--- src/rtl/uart_rx.sv ---
// uart_rx: 8N1 UART receiver. It synchronises the RxD pin, samples each bit at
// its midpoint, assembles bytes LSB first, and presents each byte on a
// valid/ready stream. Stop-bit errors and dropped bytes are reported as
// one-cycle pulses.
`timescale 1ns/1ps
module uart_rx #(
    parameter int CLOCK_FREQUENCY = 100_000_000,
    parameter int BAUD_RATE       = 115200
) (
    input  logic       clk,
    input  logic       rst_n,
    input  logic       rx,
    output logic [7:0] m_data,
    output logic       m_valid,
    input  logic       m_ready,
    output logic       frame_err,
    output logic       overrun
);

    localparam int CLKS_PER_BIT = CLOCK_FREQUENCY / BAUD_RATE;
    localparam int HALF_BIT     = CLKS_PER_BIT / 2;
    localparam int CNT_W        = $clog2(CLKS_PER_BIT + 1);

    localparam logic [CNT_W-1:0] CNT_LAST  = CNT_W'(CLKS_PER_BIT - 1);
    localparam logic [CNT_W-1:0] HALF_LAST = CNT_W'(HALF_BIT - 1);

    localparam logic [2:0] ST_IDLE      = 3'd0;
    localparam logic [2:0] ST_START     = 3'd1;
    localparam logic [2:0] ST_DATA      = 3'd2;
    localparam logic [2:0] ST_STOP      = 3'd3;
    localparam logic [2:0] ST_WAIT_HIGH = 3'd4;

    logic             rx_meta_reg;
    logic             rx_s_reg;
    logic [2:0]       state_reg,   state_next;
    logic [CNT_W-1:0] bit_cnt_reg, bit_cnt_next;
    logic [2:0]       bit_idx_reg, bit_idx_next;
    logic [7:0]       shift_reg,   shift_next;
    logic [7:0]       bit_load;

    logic bit_tick;
    logic half_tick;
    logic data_sample;
    logic stop_sample;
    logic deliver;
    logic stop_bad;

    assign bit_tick    = (bit_cnt_reg == CNT_LAST);
    assign half_tick   = (bit_cnt_reg == HALF_LAST);
    assign data_sample = (state_reg == ST_DATA) && bit_tick;
    assign stop_sample = (state_reg == ST_STOP) && bit_tick;
    assign deliver     = stop_sample && rx_s_reg;
    assign stop_bad    = stop_sample && !rx_s_reg;

    // Two-flop synchroniser; idle level is high so both flops reset to 1.
    always_ff @(posedge clk or negedge rst_n) begin
        if (!rst_n) begin
            rx_meta_reg <= 1'b1;
            rx_s_reg    <= 1'b1;
        end else begin
            rx_meta_reg <= rx;
            rx_s_reg    <= rx_meta_reg;
        end
    end

    // Per-bit load enables: the bit selected by the index captures at mid-bit.
    genvar gi;
    generate
        for (gi = 0; gi < 8; gi++) begin : g_load
            assign bit_load[gi] = data_sample && (bit_idx_reg == 3'(gi));
        end
    endgenerate

    // Shift register next value: only the addressed bit changes.
    always_comb begin
        shift_next = shift_reg;
        for (int i = 0; i < 8; i++) begin
            if (bit_load[i]) begin
                shift_next[i] = rx_s_reg;
            end
        end
    end

    // Frame sequencing: start qualification, mid-bit data sampling, stop check.
    always_comb begin
        state_next   = state_reg;
        bit_cnt_next = bit_cnt_reg + CNT_W'(1);
        bit_idx_next = bit_idx_reg;
        case (state_reg)
            ST_IDLE: begin
                bit_cnt_next = '0;
                if (!rx_s_reg) begin
                    state_next = ST_START;
                end
            end
            ST_START: begin
                if (half_tick) begin
                    bit_cnt_next = '0;
                    bit_idx_next = '0;
                    // A start bit that is high again at mid-bit was a glitch.
                    state_next   = rx_s_reg ? ST_IDLE : ST_DATA;
                end
            end
            ST_DATA: begin
                if (bit_tick) begin
                    bit_cnt_next = '0;
                    bit_idx_next = bit_idx_reg + 3'd1;
                    if (bit_idx_reg == 3'd7) begin
                        state_next = ST_STOP;
                    end
                end
            end
            ST_STOP: begin
                if (bit_tick) begin
                    bit_cnt_next = '0;
                    state_next   = rx_s_reg ? ST_IDLE : ST_WAIT_HIGH;
                end
            end
            ST_WAIT_HIGH: begin
                // A held-low line (break) must return high before re-arming.
                bit_cnt_next = '0;
                if (rx_s_reg) begin
                    state_next = ST_IDLE;
                end
            end
            default: begin
                state_next   = ST_IDLE;
                bit_cnt_next = '0;
            end
        endcase
    end

    // Receiver state registers.
    always_ff @(posedge clk or negedge rst_n) begin
        if (!rst_n) begin
            state_reg   <= ST_IDLE;
            bit_cnt_reg <= '0;
            bit_idx_reg <= '0;
            shift_reg   <= '0;
        end else begin
            state_reg   <= state_next;
            bit_cnt_reg <= bit_cnt_next;
            bit_idx_reg <= bit_idx_next;
            shift_reg   <= shift_next;
        end
    end

    // Output holding register and handshake; a byte arriving into a full,
    // unaccepted holding register is dropped and flagged.
    always_ff @(posedge clk or negedge rst_n) begin
        if (!rst_n) begin
            m_data    <= 8'h00;
            m_valid   <= 1'b0;
            frame_err <= 1'b0;
            overrun   <= 1'b0;
        end else begin
            frame_err <= stop_bad;
            overrun   <= 1'b0;
            if (deliver) begin
                if (!m_valid || m_ready) begin
                    m_data  <= shift_reg;
                    m_valid <= 1'b1;
                end else begin
                    overrun <= 1'b1;
                end
            end else if (m_valid && m_ready) begin
                m_valid <= 1'b0;
            end
        end
    end

endmodule
--- config.mk ---
export PLATFORM = ihp-sg13g2
export DESIGN_NAME = uart_rx
export DESIGN_NICKNAME = d
export VERILOG_FILES = /design/src/rtl/uart_rx.sv
export SDC_FILE = /design/constraint.sdc
export NUM_CORES = 1
export LEC_CHECK = 0
export ABC_AREA = 1
export BUFFER_PORTS_ARGS = -buffer_cell sg13g2_buf_4
export CORE_MARGIN = 20
export CORE_UTILIZATION = 40
export CTS_BUF_LIST = sg13g2_buf_8
export DETAILED_ROUTE_END_ITERATION = 10
export GPL_TIMING_DRIVEN = 0
export PLACE_DENSITY = 0.6
export SYNTH_ARGS = -nofsm -noshare
export SYNTH_HDL_FRONTEND = slang
export SYNTH_SLANG_ARGS = --single-unit
--- constraint.sdc ---
create_clock -name clk -period 2.65 [get_ports clk]
set_input_delay 0.1325 -clock clk [delete_from_list [all_inputs] [get_ports clk]]
set_output_delay 0.1325 -clock clk [all_outputs]
set_load 0.02 [all_outputs]
==> impl_metrics.toml, run 1 <==
[die]
ios = 15
nWellTaps = 0
initial_utilization_pct = 41.53
rows = 23
die_area_sq_mm = 0.01690
core_area_sq_mm = 0.007804
die-width_um = 130.0
dieHeight_um = 130.0

[sta]
finalSetupTns_ns = 0
final_hold_viol_count = 0
slew_headroom_pct = 90.54
hold_ws_ns = 0.08321
rsz0062_at_grt = "false"
fin_crit_ns = 1.308
fmax_ghz = 0.7646
worst_pin_slew_ns = 0.2373
setup_viol = 0
drv_fanout = 0
drv_slew = 0
period_share_pct = 49.36
finClkSkew_ns = 0.002917

[synthesis]
synth_nets = 208
syn_area_per_cell_sq_um = 15.88
synth_seq_cells = 37
synth_cells = 204
ys_seq_area_share_pct = 55.94
synth_warnings = 1
post_synth_num_cell_types = 24
synth.cell_area_sq_mm = 0.003241

[critical_path]
r2r_setup_slack_ns = 1.34
cp_max_fo = 8
crit_required_ns = 2.68
endpoint = "m_data[3]$_DFFE_PN0P_"
crit_start = "state_reg[1]$_DFFE_PN0P_"
cp-start-kind = "register"
r2r_end = "m_data[3]$_DFFE_PN0P_"
r2r_start = "state_reg[1]$_DFFE_PN0P_"
path_class = "reg2reg"
end_kind = "register"
rr_worst_depth = 9
cp.arrival_ns = 1.34

[grt]
grt_max_degree = 9
grt.total_usage_pct = 4.403
antenna_found_initial = 0
grt_pass1_wl_um = 8258
grt_overflow = 0
grt_pass1_vias = 1429

[power_and_ir_drop]
p_sw_share_pct = 20.36
p_clk_share_pct = 28.2
pwr-share-comb_pct = 12.0
p_total_mw = 1.403
switchingPower_mw = 0.2857
p_int_mw = 1.117
cellPowerDensity_mw_per_mm2 = 374.6
peakVddDrop_v = 0.003628
leakage_nw = 272.1
pwr-share-seq_pct = 59.7

[cts]
cts_tree = "built"
root_buffer = "buf_8"
ctsResizeCount = 0
cts_hold_buf = 0
h-tree-depth = 3
clkTransAtPathRegs_ns = 0.03
clk_path_buf_depth = 2
post-cts-setup-buffers = 0
cts_buffers = 9
clk_latency_ns = 0.17
numClockSinks = 37

[drt]
drcViolationCount = 0
drt_iter0_drc = 54
wl_per_cell_um = 20.56
routed_wl_um = 4935
viasPerCell = 5.875
wl_metal2_um = 2360
dr_wl_metal4_um = 90
wl_metal3_um = 2483
detail-route-antenna-nets = 0
num_vias = 1410
drt_pre_antenna_iters = 4

[place]
io_buffers = 14
gp_congestion = 0.4914
dpl.cell_count = 228
dpl.hpwl_um = 3726

[layout]
fin_nets = 243
area_growth_syn_to_layout_pct = 15.57
fin_cells = 240
final_common_cell = "nand2_1"
final_util_pct = 47.99
antenna_cells = 0
largest_reg_flops = 10
nFillCells = 467
layout_common_cells = "nand2_1 (41), dfrbpq_1 (37), inv_1 (27)"
drive_gt1_share_pct = 17.92

[outcome]
status = "finished, final reports clean"

[job]
cap_viol_max_count = 0

[min_path]
hold_class = "in2reg"
[cell usage after synthesis]
library cell	number	area, sq um
a21oi_1	3	27.22
a21oi_2	1	14.52
and2_1	1	9.072
buf_2	1	9.072
buf_4	1	14.52
buf_8	2	47.17
dfrbpq_1	37	1813
inv_1	24	130.6
inv_2	1	7.258
inv_4	2	21.77
nand2_1	41	297.6
nand2_2	7	76.20
nand2b_1	3	27.22
nand3_1	12	108.9
nand4_1	10	108.9
nor2_1	21	152.4
nor2_2	2	21.77
nor2b_1	3	27.22
nor3_1	11	99.79
nor3_2	3	48.99
nor4_1	2	21.77
o21ai_1	14	127.0
xnor2_1	1	14.52
xor2_1	1	14.52
[kinds of logic after synthesis]
kind of cell           synth area share (%)
AO/OA/AOI/OAI                         5.207
flip-flops                            55.94
XOR/XNOR                             0.8959
buffers and inverters                 7.111
AND/OR/NAND/NOR                       30.85
[power groups by stage]
| stage | clock network, mW | registers [mW] | logic (mW) |
|---|---|---|---|
| detailed placement | 0 | 0.845 | 0.166 |
| finish | 0.396 | 0.838 | 0.169 |
| global route | 0.432 | 0.841 | 0.194 |
| CTS | 0.406 | 0.837 | 0.170 |
| floorplan | 0 | 0.837 | 0.122 |
| global placement | 0 | 0.843 | 0.163 |
[area by class of cell]
class | instances | area (sq um) | area share [%]
Sequential cell | 37 | 1813 | 48.40
Multi-Input combinational cell | 136 | 1198 | 31.98
Clock inverter | 3 | 16.33 | 0.4360
Timing Repair Buffer | 24 | 275.8 | 7.364
Clock buffer | 9 | 212.3 | 5.669
Inverter | 27 | 159.7 | 4.264
Buffer | 4 | 70.76 | 1.890
[worst min path at each step]
stage	from	end	slack [ns]	cells past startpoint
4_1_cts	rx	rx_meta_reg$_DFF_PN1_	0.07	2
6_report	rx	rx_meta_reg$_DFF_PN1_	0.08	2
3_3_place_gp	rx_meta_reg$_DFF_PN1_	rx_s_reg$_DFF_PN1_	0.18	0
2_1_floorplan	rx	rx_meta_reg$_DFF_PN1_	0.18	1
3_5_place_dp	rx_meta_reg$_DFF_PN1_	rx_s_reg$_DFF_PN1_	0.18	0
5_1_grt	rx	rx_meta_reg$_DFF_PN1_	0.06	2
[per-layer routing]
metal | global-route usage (%) | share of wire, %
Metal5 | 0 | 0
Metal4 | 0 | 1.8
Metal3 | 7.754 | 50
Metal2 | 10.13 | 48
[stage by stage]
step / setup WS [ns] / cell area, sq um
6_report: 1.342 / 3745
4_1_cts: 1.323 / 3745
5_1_grt: 1.224 / 3745
3_5_place_dp: 1.347 / 3516
2_1_floorplan: 1.686 / 3241
3_3_place_gp: 1.547 / 3444
[worst max-delay path, cell delays in order, from the launching register on]
cell      delay [ns]
dfrbpq_1        0.23
inv_1           0.08
nor2_2          0.10
nand2_1         0.12
nor2_1          0.08
nand3_1         0.10
buf_2           0.13
buf_4           0.09
buf_1           0.14
o21ai_1         0.11
Power figures use the tool's default switching activity.
==> run 2: changes to the inputs <==
- PLACE_DENSITY: 0.6 -> 0.62
- clock period: 2.65 -> 1.2 ns (I/O delays scaled with it)
==> run 2 against run 1 <==
Compared with the run above:
- setup slack worse by 1.2 ns
- clock power up 120%
- core utilization up 1.5 points
- clock skew down 0.0015 ns
- total power up 120%
- wire length down 1.9%
- worst hold slack better by 0.046 ns
- clock-buffer cell count unchanged
- maximum frequency up 20%
- sequential power up 120%
- critical path type unchanged
==> impl_metrics.toml, run 2 (synthesis results as in run 1) <==
[cts]
cts_buffers = 9
cts_tree = "built"
clkTransAtPathRegs_ns = 0.03
clk_latency_ns = 0.17
clk_path_buf_depth = 2
root_buffer = "buf_8"
numClockSinks = 37
h-tree-depth = 3

[sta]
setup_viol = 0
hold_ws_ns = 0.1294
worst_pin_slew_ns = 0.2389
fmax_ghz = 0.9185
finClkSkew_ns = 0.001435
drv_fanout = 0
period_share_pct = 90.73
finalSetupTns_ns = 0
rsz0062_at_grt = "false"
fin_crit_ns = 1.089
slew_headroom_pct = 90.47
drv_slew = 0
finalWorstSetupSlack_ns = 0.1112
final_hold_viol_count = 0

[power_and_ir_drop]
peakVddDrop_v = 0.01002
pwr-share-comb_pct = 12.2
p_clk_share_pct = 28.1
pwr-share-seq_pct = 59.6
switchingPower_mw = 0.6306
cellPowerDensity_mw_per_mm2 = 806.3
p_sw_share_pct = 20.24
p_int_mw = 2.485
leakage_nw = 266.0

[layout]
drive_gt1_share_pct = 21.69
fin_nets = 252
nFillCells = 459
final_common_cell = "nand2_1"
final_util_pct = 49.52
layout_common_cells = "nand2_1 (39), dfrbpq_1 (32), inv_1 (27)"
antenna_cells = 0
largest_reg_flops = 10
area_growth_syn_to_layout_pct = 19.26

[place]
pre_cts_slack_ns = -0.07198
gp_congestion = 0.4936
io_buffers = 14
dpl.hpwl_um = 3582

[critical_path]
rr_worst_depth = 9
crit_required_ns = 1.25
cp_max_fo = 8
end_kind = "register"
r2r_end = "state_reg[2]$_DFFE_PN0P_"
r2r_setup_slack_ns = 0.11
crit_start = "bit_idx_reg[2]$_DFFE_PN0P_"
cp.arrival_ns = 1.14
cp-start-kind = "register"
endpoint = "state_reg[2]$_DFFE_PN0P_"
path_class = "reg2reg"
r2r_start = "bit_idx_reg[2]$_DFFE_PN0P_"

[drt]
drcViolationCount = 0
num_vias = 1431
viasPerCell = 5.747
drt_pre_antenna_iters = 4
drt_iter0_drc = 27
routed_wl_um = 4842
detail-route-antenna-nets = 0
wl_per_cell_um = 19.45

[grt]
grt.total_usage_pct = 4.184
grt_pass1_vias = 1412
grt_pass1_wl_um = 7826
grt_max_degree = 9
antenna_found_initial = 0
grt_overflow = 0

[outcome]
status = "finished, final reports clean"

[die]
rows = 23
initial_utilization_pct = 41.53
die-width_um = 130.0
die_area_sq_mm = 0.01690
ios = 15
dieHeight_um = 130.0
nWellTaps = 0
core_area_sq_mm = 0.007804

[min_path]
hold_path_depth = 3
hold_class = "in2reg"

[job]
cap_viol_max_count = 0
run 2: per-layer routing:
metal	share of wire, %	global-route usage, %	vias to the layer above	wire, um
Metal5	0	0	-	0
Metal4	0.74	0	0	36
Metal3	49	6.974	8	2391
Metal2	50	10.16	640	2414
Metal1	-	-	783	-
run 2: power groups by stage:
stage	Clock [mW]	Sequential [mW]	Combinational [mW]
floorplan	0	1.85	0.270
global placement	0	1.86	0.359
detailed placement	0	1.86	0.363
CTS	0.901	1.85	0.371
global route	0.947	1.86	0.436
finish	0.876	1.86	0.381
run 2: timing repair:
item                                   CTS  global route
setup endpoints to repair               13            19
endpoints found under the hold margin    0             1
hold buffers                             0             1
pin swaps                                1             4
resized for setup                        2            12
setup buffers                            2             7
run 2: stage by stage:
stage,power [mW],std cells,cell area (sq um)
finish,3.116,249,3865
global route,3.248,249,3865
CTS,3.121,242,3763
detailed placement,2.227,228,3516
global placement,2.220,218,3444
floorplan,2.118,204,3241
run 2: final cells by class:
type | instances | area [sq um] | share of cell area [%]
flip-flops and latches | 37 | 1822 | 47.14
clock buffers | 9 | 212.3 | 5.493
inverters | 27 | 159.7 | 4.131
multi-input cells | 136 | 1208 | 31.27
clock inverters | 3 | 16.33 | 0.4225
plain buffers | 4 | 76.20 | 1.972
repair buffers | 33 | 370.1 | 9.577
run 2: how the worst min path moves through the flow:
| stage | startpoint | endpoint | slack, ns |
|---|---|---|---|
| after floorplan | rx | rx_meta_reg$_DFF_PN1_ | 0.11 |
| after global placement | rx | rx_meta_reg$_DFF_PN1_ | 0.18 |
| after detailed placement | rx | rx_meta_reg$_DFF_PN1_ | 0.18 |
| after CTS | rx | rx_meta_reg$_DFF_PN1_ | 0.0008 |
| after global routing | m_ready | m_valid$_DFFE_PN0P_ | 0.14 |
| final | m_ready | overrun$_DFF_PN0_ | 0.13 |
run 2: worst max-delay path: stages, from the launching register on:
cell and delay [ns]:
dfrbpq_1 0.19, buf_8 0.09, inv_4 0.03, buf_1 0.14, nor2_2 0.10, nor2_1 0.07, a21oi_2 0.10, nand3_1 0.14
nand2_1 0.06, nand2_1 0.06
==> run 3: changes to the inputs <==
- PLACE_DENSITY: 0.62 -> 0.66
==> run 3 against run 2 <==
Compared with the run above:
- via count is 3.5% lower
- non-clock buffer count fell by 1
- setup slack lost 0.013 ns
- clock skew up 0.0012 ns
- largest cell class unchanged
==> impl_metrics.toml, run 3 (synthesis results as in run 1) <==
[cts]
cts_buffers = 9
cts_tree = "built"
root_buffer = "buf_8"
cts_hold_buf = 0
clk_path_buf_depth = 2
clk_latency_ns = 0.17
h-tree-depth = 3
clkTransAtPathRegs_ns = 0.03
numClockSinks = 37

[power_and_ir_drop]
peakVddDrop_v = 0.01084
p_total_mw = 3.108
leakage_nw = 266.2
cellPowerDensity_mw_per_mm2 = 811.4

[sta]
drv_slew = 0
setup_viol = 0
final_hold_viol_count = 0
fmax_ghz = 0.9080
rsz0062_at_grt = "false"
drv_fanout = 0
fin_crit_ns = 1.101
hold_ws_ns = 0.008845
slew_headroom_pct = 90.74
worst_pin_slew_ns = 0.2321
finalSetupTns_ns = 0
finClkSkew_ns = 0.002635
period_share_pct = 91.78
finalWorstSetupSlack_ns = 0.09865

[drt]
viasPerCell = 5.569
num_vias = 1381
routed_wl_um = 4846
wl_metal3_um = 2298
dr_wl_metal4_um = 73
wl_per_cell_um = 19.54
drt_iter0_drc = 42
wl_metal2_um = 2474
drt_pre_antenna_iters = 4
drcViolationCount = 0
detail-route-antenna-nets = 0

[place]
dpl.hpwl_um = 3592
dpl.cell_count = 228
dpl-instance-area_sq_mm = 0.003516
gp_congestion = 0.4927
io_buffers = 14
pre_cts_slack_ns = -0.07687

[critical_path]
cp-start-kind = "register"
r2r_setup_slack_ns = 0.1
r2r_end = "state_reg[1]$_DFFE_PN0P_"
cp_max_fo = 8
crit_start = "bit_idx_reg[2]$_DFFE_PN0P_"
end_kind = "register"
cp.arrival_ns = 1.15
crit_required_ns = 1.25
path_class = "reg2reg"
r2r_start = "bit_idx_reg[2]$_DFFE_PN0P_"
rr_worst_depth = 9

[die]
core_area_sq_mm = 0.007804
die-width_um = 130.0
nWellTaps = 0
die_area_sq_mm = 0.01690
dieHeight_um = 130.0
initial_utilization_pct = 41.53
rows = 23
ios = 15

[layout]
antenna_cells = 0
final_util_pct = 49.08
area_growth_syn_to_layout_pct = 18.20
fin_nets = 251
fin_cells = 248
largest_reg_flops = 10
finish.instance_area_sq_mm = 0.003830
nFillCells = 470
final_common_cell = "nand2_1"
layout_common_cells = "nand2_1 (40), dfrbpq_1 (35), inv_1 (27)"
drive_gt1_share_pct = 20.16

[min_path]
worstHoldEndpoint = "rx_meta_reg$_DFF_PN1_"
hold_class = "in2reg"
hold_start = "rx"
hold_path_depth = 2

[grt]
grt_pass1_wl_um = 7934
grt_pass1_vias = 1403
antenna_found_initial = 0
grt_overflow = 0
grt_max_degree = 9
grt.total_usage_pct = 4.278

[job]
cap_viol_max_count = 0

[outcome]
status = "finished, final reports clean"
[run 3: cell count changes in the layout (fill, tap and decap cells not counted)]
cell	change
dfrbpq_1	+3
dfrbpq_2	-3
buf_4	+1
buf_8	-1
dlygate4sd3_1	-1
nand2_1	+1
nand2_2	-1
[run 3: routing by layer]
metal,vias to the layer above,track usage [%],part of all wire [%]
Metal5,-,0,0
Metal4,0,0,1.5
Metal3,12,6.954,47
Metal2,588,10.63,51
Metal1,781,-,-
[run 3: where the power goes]
group / switching, mW / total, mW / internal [mW]
Combinational: 0.249 / 0.378 / 0.129
Clock: 0.315 / 0.872 / 0.557
Sequential: 0.0642 / 1.86 / 1.79
Total: 0.628 / 3.11 / 2.48
[run 3: area by class of cell]
type / instances / area (sq um) / share of cell area, %
Sequential cell: 37 / 1816 / 47.42
Multi-Input combinational cell: 136 / 1205 / 31.45
Timing Repair Buffer: 32 / 350.2 / 9.143
Clock buffer: 9 / 212.3 / 5.542
Inverter: 27 / 159.7 / 4.169
Buffer: 4 / 70.76 / 1.847
Clock inverter: 3 / 16.33 / 0.4263
[run 3: how the worst max path moves through the flow]
stage                                       endpoint  cells past startpoint
after global placement      shift_reg[6]$_DFFE_PN0P_                      7
final                       state_reg[1]$_DFFE_PN0P_                      9
after detailed placement    shift_reg[0]$_DFFE_PN0P_                      9
after CTS                 bit_idx_reg[2]$_DFFE_PN0P_                      9
after global routing           m_data[3]$_DFFE_PN0P_                      9
after floorplan             shift_reg[0]$_DFFE_PN0P_                      8
[run 3: repair_timing]
action                                 in CTS  in global routing
setup buffers                               2                  6
pin swaps                                   1                  4
endpoints found under the hold margin       0                  0
setup endpoints to repair                  13                 21
gates resized for setup                     2                  7
[run 3: worst max-delay path, cell delays in order, from the launching register on]
cell	delay (ns)
dfrbpq_1	0.18
buf_8	0.09
inv_4	0.03
buf_1	0.14
nor2_2	0.11
nor2_1	0.08
a21oi_2	0.10
nand3_1	0.15
nand2_1	0.06
nand2_1	0.05
